==> src/rtl/pattern_detector.sv <==
`timescale 1ns/1ps
// pattern_detector: serial bit-pattern detector with a loadable pattern, Mealy/Moore output and overlap control.
// The saturating match counter is built only when the macro PATTERN_DETECTOR_CNT_EN is defined.
module pattern_detector #(
  parameter int unsigned      PAT_W     = 4,
  parameter logic [PAT_W-1:0] PATTERN   = 4'b1011,
  parameter int unsigned      FSM_MEALY = 1,
  parameter int unsigned      OVERLAP   = 1,
  parameter int unsigned      CNT_W     = 8
) (
  input  logic             clk,
  input  logic             rst_n,
  input  logic             din,
  input  logic             din_valid,
  input  logic             pat_load,
  input  logic [PAT_W-1:0] pat_in,
  input  logic             clr_cnt,
  output logic             match,
  output logic [CNT_W-1:0] match_cnt,
  output logic             cnt_sat
);

  localparam int unsigned       FILL_W    = (PAT_W > 2) ? $clog2(PAT_W) : 1;
  localparam logic [FILL_W-1:0] FILL_FULL = FILL_W'(PAT_W - 1);
  localparam logic [FILL_W-1:0] FILL_ONE  = FILL_W'(1);
  localparam logic [FILL_W-1:0] FILL_ZERO = {FILL_W{1'b0}};
  localparam logic [PAT_W-2:0]  HIST_ZERO = {(PAT_W-1){1'b0}};

  logic [PAT_W-1:0]  r_pat;
  logic [PAT_W-2:0]  r_hist;
  logic [FILL_W-1:0] r_fill;
  logic [PAT_W-1:0]  w_window;
  logic              w_full;
  logic              w_accept;
  logic              w_event;

  // The candidate window is the stored history with the bit currently on din appended.
  assign w_window = {r_hist, din};
  assign w_full   = (r_fill == FILL_FULL);
  assign w_accept = din_valid & ~pat_load;
  assign w_event  = w_accept & w_full & (w_window == r_pat);

  // Pattern register, history shift register and fill count
  always_ff @(posedge clk or negedge rst_n) begin
    if (!rst_n) begin
      r_pat  <= PATTERN;
      r_hist <= HIST_ZERO;
      r_fill <= FILL_ZERO;
    end else if (pat_load) begin
      r_pat  <= pat_in;
      r_fill <= FILL_ZERO;
    end else if (din_valid) begin
      r_hist <= w_window[PAT_W-2:0];
      if (w_event && (OVERLAP == 0)) begin
        r_fill <= FILL_ZERO;
      end else if (!w_full) begin
        r_fill <= r_fill + FILL_ONE;
      end else begin
        r_fill <= r_fill;
      end
    end else begin
      r_hist <= r_hist;
      r_fill <= r_fill;
    end
  end

  generate
    if (FSM_MEALY != 0) begin : g_mealy
      assign match = w_event;
    end else begin : g_moore
      logic r_match;

      // Moore output: one-cycle pulse following each event edge
      always_ff @(posedge clk or negedge rst_n) begin
        if (!rst_n) begin
          r_match <= 1'b0;
        end else begin
          r_match <= w_event;
        end
      end

      assign match = r_match;
    end
  endgenerate

`ifdef PATTERN_DETECTOR_CNT_EN
  localparam logic [CNT_W-1:0] CNT_ZERO = {CNT_W{1'b0}};
  localparam logic [CNT_W-1:0] CNT_ONE  = CNT_W'(1);

  logic [CNT_W-1:0] r_cnt;
  logic             w_cnt_sat;

  assign w_cnt_sat = &r_cnt;

  // Saturating match counter; a clear in the same cycle as an event takes priority
  always_ff @(posedge clk or negedge rst_n) begin
    if (!rst_n) begin
      r_cnt <= CNT_ZERO;
    end else if (clr_cnt) begin
      r_cnt <= CNT_ZERO;
    end else if (w_event && !w_cnt_sat) begin
      r_cnt <= r_cnt + CNT_ONE;
    end else begin
      r_cnt <= r_cnt;
    end
  end

  assign match_cnt = r_cnt;
  assign cnt_sat   = w_cnt_sat;
`else
  logic w_unused_clr;

  assign w_unused_clr = clr_cnt;
  assign match_cnt    = {CNT_W{1'b0}};
  assign cnt_sat      = 1'b0;
`endif

endmodule
==> config.mk <==
export PLATFORM = asap7
export DESIGN_NAME = pattern_detector
export DESIGN_NICKNAME = d
export VERILOG_FILES = /design/src/rtl/pattern_detector.sv
export SDC_FILE = /design/constraint.sdc
export NUM_CORES = 1
export LEC_CHECK = 0
export ABC_CLOCK_PERIOD_IN_PS = 279
export BUFFER_PORTS_ARGS = -buffer_cell BUFx2_ASAP7_75t_R
export CAP_MARGIN = 20
export CORE_AREA = 1 1 5.1 5.3
export CORNER = BC
export CTS_BUF_LIST = BUFx16f_ASAP7_75t_R
export DETAILED_ROUTE_END_ITERATION = 8
export DIE_AREA = 0 0 6.1 6.3
export GPL_TIMING_DRIVEN = 0
export PLACE_DENSITY = 0.79
export SYNTH_ARGS = -nofsm -noshare
export SYNTH_HDL_FRONTEND = slang
export SYNTH_SLANG_ARGS = --single-unit
export TNS_END_PERCENT = 100
==> constraint.sdc <==
# times in ps, capacitances in fF
create_clock -name clk -period 279 [get_ports clk]
set_input_delay 55.8 -clock clk [delete_from_list [all_inputs] [get_ports clk]]
set_output_delay 55.8 -clock clk [all_outputs]
set_load 3 [all_outputs]
==> Word-level counts from Yosys, hierarchy flattened <==
Cells that the tools add are included.
{ "word_totals": {"word_cells": 17, "out_inout_bits": 10, "reg_bits": 9} }
{ "op_classes": {"n_bitwise": 4, "n_reduce_logical": 3, "addsub": 1, "n_mux": 3, "n_eq_ne": 3} }
{ "op_table": {"columns": ["operator", "n"], "rows": [
  ["$mux W2", 3],
  ["$eq A4 B4 Y1", 1],
  ["$reduce_and A2 Y1", 2],
  ["$and A1 B1 Y1", 3],
  ["$add A2 B1 Y2 const B", 1],
  ["$eq A2 B2 Y1 const B", 1],
  ["$ne A2 B2 Y1 const B", 1],
  ["$reduce_bool A2 Y1", 1],
  ["$not A1 Y1", 1]
]} }

==> Longest topological paths before layout <==
Gate-level depths: netlist (run 1).
{ "logic_depth": {"ltp_word": 4, "ltp_mapped": 4, "mapped_depth_nobuf": 3} }

==> Least setup slack after synthesis (run 1) <==
Ideal clock, no wire load.
{ "synth_timing": {"kind": "input to output", "from": "input pat_load", "to": "output match", "n_path_buf": 1, "required_time_ps": 223.2, "slack_ps": 90.0, "arrival_ps": 133.2, "cell_stages": 4, "cell_sequence": "BUFx12f > INVx8 > AND5x1 > AND4x2"} }
{ "synth_via": {"elab_chain_len": 4} }
{ "synth_lines": {"columns": ["element", "line", "rtl"], "rows": [
  ["from (decl)", "15", "input logic pat_load,"],
  ["$not A1 Y1", "40", "assign w_accept = din_valid & ~pat_load;"],
  ["$and A1 B1 Y1", "40", null],
  ["$and A1 B1 Y1 (2 in series)", "41", "assign w_event = w_accept & w_full & (w_window == r_pat);"],
  ["to (decl)", "18", "output logic match,"]
]} }
Every way passes these cells.

==> Worst setup path in the final report (run 1) <==
{ "layout_timing": {"from": "register r_pat[0]", "to": "output match"} }
{ "layout_via": {"elab_chain_len": 2} }
{ "layout_lines": {"columns": ["element", "line", "rtl"], "rows": [
  ["from (decl)", "29", "logic [PAT_W-1:0] r_pat;"],
  ["from (signal assigned)", "50", "r_pat <= pat_in;"],
  ["$eq A4 B4 Y1", "41", null],
  ["$and A1 B1 Y1", "41", null]
]} }
Every way passes these cells.

==> results of run 1 <==
## metrics by stage
step / cell area, um2 / utilization (%) / hold slack, ps / setup WS [ps] / total power [mW]
after floorplan: 8.09 / - / 30.0 / 90.0 / 0.0763
after global placement: 9.55 / 58.2 / 42.2 / 65.7 / 0.0811
after detailed placement: 9.55 / 58.2 / 42.7 / 65.5 / 0.0818
after CTS: 10.6 / 64.4 / 30.3 / 56.5 / 0.206
after global routing: 10.6 / 64.4 / 30.0 / 54.3 / 0.211
final: 10.6 / 64.4 / 30.5 / 57.2 / 0.206
## registers in the layout, indices dropped and copies added, names as in the netlist
name / cells
r_hist: 3
r_fill: 2
r_pat: 4
## power by group
group	internal, mW	leakage [nW]	switching, mW
Combinational	0.0170	3.29	0.0138
Clock	0.0985	0.995	0.0261
Sequential	0.0453	1.04	0.00539
## area by class of cell
| class | instances | area share [%] |
|---|---|---|
| multi-input combinational | 25 | 25.1 |
| buffer | 10 | 8.70 |
| tap | 30 | 8.29 |
| timing repair buffer | 8 | 5.52 |
| clock inverter | 1 | 0.414 |
| tie | 18 | 7.46 |
| inverter | 5 | 3.04 |
| sequential | 9 | 32.3 |
| clock buffer | 3 | 9.12 |
## layer usage
metal  global-route usage [%]  up-vias
M1                          -      191
M2                       7.08      246
M3                       8.14       28
M4                       3.67       15
M5                       3.70        0
M6                          0        0
M7                          0        -
## cells by family after synthesis
kind of cell	count (synthesis)	synth area share, %
other cells	2	1.18
flops	9	46.2
xor+xnor	4	8.88
buf+inv	15	16.8
simple gates	12	15.0
compound gates	9	12.0
## Yosys cell counts
cell type,instances,area [um2]
AOI21x1,2,0.233
AND3x1,3,0.262
INVx8,1,0.146
XOR2x1,1,0.175
INVx1,4,0.175
AND5x1,1,0.117
XNOR2x2,3,0.481
OA21x2,1,0.102
DFFASRHQNx1,9,3.41
BUFx12f,1,0.262
OA211x2,1,0.117
TIELOx1,1,0.0437
AND4x2,1,0.117
BUFx2,9,0.656
NAND2x1,1,0.0875
TIEHIx1,1,0.0437
OR3x1,1,0.0875
NOR2x1,5,0.437
AO21x1,5,0.437
## path summary, 6_finish.rpt
path | start | end | slack (ps) | cells past startpoint
max | r_pat[0]$_DFFE_PN1P_ | match | 57 | 4
min | rst_n | r_hist[2]$_DFFE_PN0P_ | 30 | 1
max reg2reg | r_fill[1]$_DFFE_PN0P_ | r_fill[0]$_DFFE_PN0P_ | 179 | 3
min reg2reg | r_hist[2]$_DFFE_PN0P_ | r_hist[2]$_DFFE_PN0P_ | 43 | 1
max in group asynchronous | rst_n | r_pat[1]$_DFFE_PN1P_ | 227 | 1
min in group clk | pat_load | r_fill[1]$_DFFE_PN0P_ | 38 | 2
==> metrics, run 1 <==
fill cell count=97; Least-Margin Pin Slew=32.8 ps; share of cells above drive strength 1=35.4%; WL/cell=1.06 um; CP Class=register to output pin; wl on M2=36 um; outcome=finished, final reports clean; gr ovfl total=0; average size of a mapped cell=0.145 um2; clk_skew=0.700 ps; GRT Total Usage=4.51%; Post-DP HPWL=95.5 um; CP cell instances=XOR2x1, AND5x1, AND4x2, BUFx2; wire length on M3=57 um; Req. time, crit path=223 ps; die footprint=38.4 um2; period utilization=79.5%; post-cts resize count=0; Die H=6.30 um; H-tree depth=1; Routed Antenna Nets=0; commonest non-fill, non-tap cell in the layout=BUFx2; CTS Buf Count=3; Worst EP arrival=166 ps; Reg area=3.41 um2; Post-Route WL=115 um; Worst Setup End Kind=output pin; Placer Congestion=0.459; # port buffers=8; min Tclk post-route=222 ps; CTS tree=built; clk root buf=BUFx16f; top layer in use=M5; CP startpoint kind=register; CP max-delay cell=DFFASRHQNx1; initial drt markers=3; Mapped Area=7.39 um2; Die X=6.10 um; P_leak=5.32 nW; Final Non-Filler Cells=109; WP buf/inv=1; register area share after synthesis=46.2%; final hold vios=0; CTS sink count=9; synthesis warning total=1; Min-Delay Path Class=primary input to async pin; Slew Viols, Final=0; Seq cells post-synth=9; Starting Density=45.1%; maxcap violations=0; Layout Area Growth over Synthesis=42.8%; core area=16.4 um2; total vias in the final route=480; Cell Rows=15; clock slew at reported path FFs=6 ps; # setup viols final=0; max_slew headroom=89.7%; vias in the first global route=482; CP max FO=2; largest net degree at the start of global routing=11; global-route wire length before repair=201 um; io pins=20; cts hold-fix bufs=0; setup tns final=0 ps; clock tree buffer depth=2; CP delay by family, top=simple AND/OR/NAND/NOR gates; peak supply drop=4.99 mV; RSZ-0062 raised after global routing=false; Ant. Diodes=0; placed insts=105; Total Nets Final=90; setup bufs post-CTS=0; slowest cell delay on critical path=47 ps; DR vias/cell=4.40; PwrDens=19500 nW/um2; Cells after Synth=51; Multi-input gate area=2.65 um2; Skew-Pair Late Insertion Delay=27 ps; Remaining DRCs=0; most frequent cells in the layout=BUFx2 (17), TIELOx1 (9), DFFASRHQNx1 (9), TIEHIx1 (9); fmax=4510 MHz; synth unique cells=19; DRT Pass-1 Iters=2; M4 WL=10 um
Power figures use the tool's default switching activity.
==> inputs of run 2 (changes only) <==
- ABC_CLOCK_PERIOD_IN_PS: 279 -> 190
- CORE_AREA: 1 1 5.1 5.3 -> unset
- CORE_UTILIZATION: unset -> 44
- DIE_AREA: 0 0 6.1 6.3 -> unset
- PLACE_DENSITY: 0.79 -> 0.81
- clock period: 279 -> 190 ps (I/O delays scaled with it)
==> run 2 against run 1 <==
Against the previous run: the flow now finishes with violations (setup timing); global-route usage down 0.068 points; sequential power up 46%; hold slack got worse by 18 ps; clock power rose by 46%; flip-flop and latch count unchanged; non-clock buffer count is 1 higher; design area rose by 0.97%; first-iteration DRC count stayed put.
==> metrics, run 2 (synthesized netlist as in run 1, its figures left out) <==
outcome=finished with violations; failing checks=setup timing; peak supply drop=8.57 mV (+72%); fill cell count=87 (-10%); switching part of the total=21.8% (-0.12 points); Min-Delay Path Class=primary input to async pin; Total Nets Final=91 (+1.1%); Die H=6.10 um (-3.2%); Worst Setup End Kind=output pin; biggest regs=r_pat x4, r_hist x3, r_fill x2; area of placed instances=9.49 um2 (-0.61%); CP delay by family, top=simple AND/OR/NAND/NOR gates; H-tree depth=1 (unchanged); Int Power=0.237 mW (+47%); power share of the clock group=60.2% (-0.2 points); commonest non-fill, non-tap cell in the layout=BUFx2; fmax=5130 MHz; CTS sink count=9 (unchanged); Die X=6.10 um (about the same); share of cells above drive strength 1=36.3% (+0.81 points); Final Hold Slack=12.1 ps (-18.3 ps); Starting Density=48.3% (+3.2 points); RSZ-0062 raised after global routing=true; GRT Total Usage=4.45% (-0.068 points); PwrDens=28400 nW/um2 (+46%); initial drt markers=3 (unchanged); vias in the first global route=477 (-1.0%); # setup viols final=1 (+1); clock tree buffer depth=2 (unchanged); pre-CTS WS=11.0 ps (-54.6 ps); clock slew at reported path FFs=6 ps (about the same); Layout Area Growth over Synthesis=44.2%; sw power=0.0662 mW (+46%); CTS tree=built; Final Non-Filler Cells=108 (-0.92%); Least-Margin Pin Slew=32.1 ps (-0.681 ps); placed insts=103 (-1.9%); Placer Congestion=0.488 (+6.4%); period utilization=103%; Ant. Diodes=0 (unchanged); CP max FO=2 (unchanged); Slew Viols, Final=0 (unchanged); CP Class=register to output pin; WL/cell=1.05 um (-0.83%); final hold vios=0 (unchanged); Routed Antenna Nets=0 (unchanged); clk root buf=BUFx16f; Cell Rows=14 (-1); Req. time, crit path=152 ps (-71 ps); final setup margin=-5.06 ps (-62.2 ps); max reg flops=4 (unchanged); Top reg by flops=r_pat; Post-Route WL=113 um (-1.7%); most frequent cells in the layout=BUFx2 (16), TIELOx1 (9), DFFASRHQNx1 (9), TIEHIx1 (9); CP cell instances=XOR2x1, AND5x1, AND4x2, BUFx6f; # port buffers=8 (unchanged); Post-DP HPWL=90.8 um (-4.9%); maxcap violations=0 (unchanged); cell area after layout=10.7 um2 (+0.97%); DR vias/cell=4.44 (+0.72%); Remaining DRCs=0 (unchanged); die footprint=37.2 um2 (-3.2%); gr ovfl total=0 (unchanged); Worst EP arrival=157 ps (-9 ps); CTS Buf Count=3 (unchanged); Skew-Pair Late Insertion Delay=26 ps (about the same); DRT Pass-1 Iters=2 (unchanged); Reg area=3.41 um2 (unchanged); sequential power share=24.5% (about the same); Comb pwr share=15.4% (+0.4 points); WP buf/inv=1 (unchanged); io pins=20 (unchanged); largest net degree at the start of global routing=11 (unchanged); CP max-delay cell=DFFASRHQNx1; total vias in the final route=479 (-0.21%); slowest cell delay on critical path=46 ps (-2 ps); max_slew headroom=90.0% (+0.21 points); P_leak=5.53 nW (+4.0%); core area=15.3 um2 (-6.7%); setup tns final=-5.06 ps (-5.06 ps); wire length on M3=48 um (-16%); wl on M2=33 um (-8.3%); M4 WL=21 um (+110%); Multi-input gate area=2.65 um2 (unchanged); clk_skew=0.339 ps (-0.361 ps); CP startpoint kind=register; global-route wire length before repair=189 um (-6.0%); min Tclk post-route=195 ps
## run 2: cell count changes in the layout (fill, tap and decap cells not counted), sizes merged
cell,previous run,this run
BUF,21,22
## run 2: area by class of cell
type                    count  area share, %
well taps                  28           7.66
clock inverters             1          0.410
repair buffers              9           6.98
plain buffers              10           8.62
clock buffers               3           9.03
tie cells                  18           7.39
flip-flops and latches      9           32.0
inverters                   5           3.01
multi-input cells          25           24.9
## run 2: layer usage
metal  GRT usage [%]  share of wire, %  vias up
M7                 0                 0        -
M6                 0                 0        0
M5              4.00               8.0        0
M4              3.31                19        9
M3              6.80                42       36
M2              8.47                29      242
M1                 -                 -      192
## run 2: path summary, 6_finish.rpt
check	from	end	slack (ps)	cells past startpoint
worst max-delay path	r_pat[0]$_DFFE_PN1P_	match	-5	4
worst min-delay path	rst_n	r_fill[1]$_DFFE_PN0P_	12	1
worst max register to register	r_fill[1]$_DFFE_PN0P_	r_fill[0]$_DFFE_PN0P_	91	3
worst min register to register	r_hist[2]$_DFFE_PN0P_	r_hist[2]$_DFFE_PN0P_	43	1
max in group asynchronous	rst_n	r_pat[3]$_DFFE_PN1P_	156	1
min in group clk	pat_load	r_fill[1]$_DFFE_PN0P_	21	2
## run 2: per-stage QoR
stage	utilization, %	power, mW
after CTS	69.6	0.304
after detailed placement	62.0	0.120
after global placement	62.0	0.119
final	69.6	0.303
after floorplan	-	0.112
after global routing	69.6	0.311
## run 2: repair_timing
item / 4_1_cts / 5_1_grt
setup endpoints to repair: 1 / 1
setup buffers: 1 / 0
hold buffers: 0 / 0
resized for setup: 2 / 0
pin swaps: 3 / 0
## run 2: power by group through the flow
stage               clock network, mW  registers (mW)  logic, mW
finish                          0.182          0.0742     0.0466
global route                    0.188          0.0748     0.0486
CTS                             0.183          0.0744     0.0465
detailed placement                  0          0.0751     0.0450
global placement                    0          0.0749     0.0443
floorplan                           0          0.0740     0.0381
==> inputs of run 3 (changes only) <==
- ABC_AREA: unset -> 1
- CELL_PAD_IN_SITES_DETAIL_PLACEMENT: unset -> 0
- CELL_PAD_IN_SITES_GLOBAL_PLACEMENT: unset -> 1
- CORE_ASPECT_RATIO: unset -> 1.2
- CORE_UTILIZATION: 44 -> 34
- PLACE_DENSITY: 0.81 -> 0.8
==> run 3 against run 2 <==
Against the previous run: the flow now finishes without violations; worst setup slack better by 13 ps; area after synthesis is 1.6% higher; routed wire length is 0.88% higher; hold slack better by 0.74 ps; clock power hardly changed; synthesized cell count is 3.9% higher; core utilization is 16 points lower; combinational power is 9.4% higher; first-iteration DRC count is 67% lower; design area is 2.5% higher; sequential share of layout area is 0.77 points lower; power is 1.2% higher; largest power group unchanged.
==> metrics, run 3 <==
share of cells above drive strength 1=36.6% (+0.34 points); Total Nets Final=93 (+2.2%); Die H=7.15 um (+17%); min Tclk post-route=182 ps (-13.3 ps); synth unique cells=18 (-1); DRT Pass-1 Iters=2 (unchanged); synthesis warning total=1 (unchanged); Post-DP HPWL=96.6 um (+6.4%); Final Hold Slack=12.9 ps (+0.737 ps); final setup margin=8.25 ps (+13.3 ps); Worst EP arrival=144 ps (-13 ps); Cell Rows=18 (+4); Primary FF master, synth=DFFASRHQNx1; CTS tree=built; H-tree depth=1 (unchanged); post-synth top area share=45.4% (-0.72 points); CP Class=register to output pin; CP max FO=3 (+1); most frequent cells after synthesis=BUFx2 (9), DFFASRHQNx1 (9), AO21x1 (8); CTS Buf Count=3 (unchanged); Post-Route WL=114 um (+0.88%); area of placed instances=9.91 um2 (+4.5%); Min-Delay Path Class=primary input to async pin; max_slew headroom=89.7% (-0.31 points); max reg flops=4 (unchanged); setup bufs post-CTS=0 (-1); top post-synthesis cells by area=DFFASRHQNx1 (45%), AO21x1 (9.3%), BUFx2 (8.7%); area share of and/or/nand/nor cells after synthesis=15.7% (+0.74 points); RSZ-0062 raised after global routing=false; xor/xnor share of the synthesized area=8.54% (-0.33 points); initial drt markers=1 (-2); PwrDens=28100 nW/um2 (-1.2%); Overall Power=0.307 mW (+1.2%); CTS sink count=9 (unchanged); largest net degree at the start of global routing=11 (unchanged); final hold vios=0 (unchanged); Remaining DRCs=0 (unchanged); CP startpoint kind=register; Top reg by flops=r_pat; Die X=6.29 um (+3.1%); period utilization=95.7% (-7.0 points); Skew-Pair Late Insertion Delay=27 ps (about the same); Mapped Area=7.51 um2 (+1.6%); Placer Congestion=0.476 (-2.5%); adder-cell share of the synthesized area=0% (unchanged); biggest regs=r_pat x4, r_hist x3, r_fill x2; Post-synth ARST share=100% (unchanged); io pins=20 (unchanged); # port buffers=9 (+1); core area=20.5 um2 (+34%); WL/cell=0.966 um (-7.7%); setup slack, reg-to-reg=96 ps (+5 ps); setup tns final=0 ps (+5.06 ps); clock slew at reported path FFs=6 ps (about the same); clock tree buffer depth=2 (unchanged); post-cts resize count=0 (-2); cell area after layout=10.9 um2 (+2.5%); GRT Total Usage=3.79% (-0.66 points); Slew Viols, Final=0 (unchanged); commonest non-fill, non-tap cell in the layout=BUFx2; total vias in the final route=483 (+0.84%); peak supply drop=7.35 mV (-14%); P_leak=5.15 nW (-6.9%); global-route wire length before repair=202 um (+6.9%); Least-Margin Pin Slew=33.1 ps (+0.978 ps); wl on M2=40 um (+21%); vias in the first global route=522 (+9.4%); outcome=finished, final reports clean; # setup viols final=0 (-1); most frequent cells in the layout=BUFx2 (18), TIELOx1 (9), DFFASRHQNx1 (9), TIEHIx1 (9), AO21x1 (8); Layout Area Growth over Synthesis=45.4%; average size of a mapped cell=0.142 um2 (-2.3%); gr ovfl total=0 (unchanged); Routed Antenna Nets=0 (unchanged); cts hold-fix bufs=0 (unchanged); Worst Setup End Kind=output pin; Worst R2R End=r_fill[1]$_DFFE_PN0P_; M4 WL=9 um (-57%); Starting Density=36.7% (-12 points); Worst R2R Path Depth=2 (-1); fmax=5500 MHz (+7.3%); fill cell count=119 (+37%); largest family of logic cells by synthesized area=simple AND/OR/NAND/NOR gates; Ant. Diodes=0 (unchanged); wire length on M3=50 um (+4.2%); Seq cells post-synth=9 (unchanged); maxcap violations=0 (unchanged); die footprint=44.9 um2 (+21%); Cells after Synth=53 (+3.9%); leading area contributor after synthesis=DFFASRHQNx1; register area share after synthesis=45.4% (-0.72 points); post-synthesis compound-gate area fraction=15.3% (+3.3 points); clk root buf=BUFx16f; DR vias/cell=4.09 (-7.7%); Req. time, crit path=152 ps (about the same); r2r startpoint=r_fill[0]$_DFFE_PN0P_; pre-CTS WS=34.1 ps (+23.1 ps); clk_skew=0.195 ps (-0.144 ps)
-- run 3: changes by cell type in the layout (fill, tap and decap cells not counted), sizes merged, moves of 2 or more --
cell,change
AND3,-3
AO21,+3
NAND2,+2
NOR2,+3
OAI21,+2
-- run 3: cell type report --
type,instances,area [um2],share of cell area [%]
buffer,10,0.802,7.34
tie,18,0.787,7.21
sequential,9,3.41,31.2
inverter,4,0.233,2.14
multi-input combinational,28,2.97,27.2
tap,36,1.05,9.61
clock buffer,3,0.962,8.81
timing repair buffer,9,0.656,6.01
clock inverter,1,0.0437,0.401
-- run 3: through the flow --
step | instances | utilization (%)
finish | 118 | 53.3
global route | 118 | 53.3
CTS | 118 | 53.3
detailed placement | 114 | 48.4
global placement | 114 | 48.4
floorplan | 69 | -
-- run 3: how the worst max path moves through the flow --
stage                     cells past startpoint    end  slack [ps]                  start
after floorplan                               3  match          52  r_hist[0]$_DFFE_PN0P_
after global placement                        6  match          34              din_valid
after detailed placement                      6  match          34              din_valid
after CTS                                     4  match           7  r_hist[0]$_DFFE_PN0P_
after global routing                          4  match           3  r_hist[0]$_DFFE_PN0P_
final                                         4  match           8  r_hist[0]$_DFFE_PN0P_
-- run 3: cell families after synthesis --
logic type                count (synthesis)
other                                     2
xor gates and xnor gates                  4
and+or+nand+nor                          12
DFF                                       9
buffers and inverters                    14
AOI/OAI and AO/OA                        12
-- run 3: per-layer routing --
metal | up-vias | global-route usage (%) | share of wire (%)
M1 | 195 | - | -
M2 | 245 | 6.39 | 35
M3 | 27 | 6.70 | 44
M4 | 16 | 2.46 | 7.9
M5 | 0 | 3.46 | 11
M6 | 0 | 0 | 0
M7 | - | 0 | 0
-- run 3: power by group --
group	internal, mW	switching [mW]	leakage (nW)
logic	0.0266	0.0243	3.14
registers	0.0651	0.00818	1.02
clock network	0.145	0.0381	0.995
-- run 3: critical path, stage by stage (launching register included) --
cell,delay [ps]
DFFASRHQNx1,49
XNOR2x2,29
NAND2x1,9
NOR3x1,11
BUFx2,18
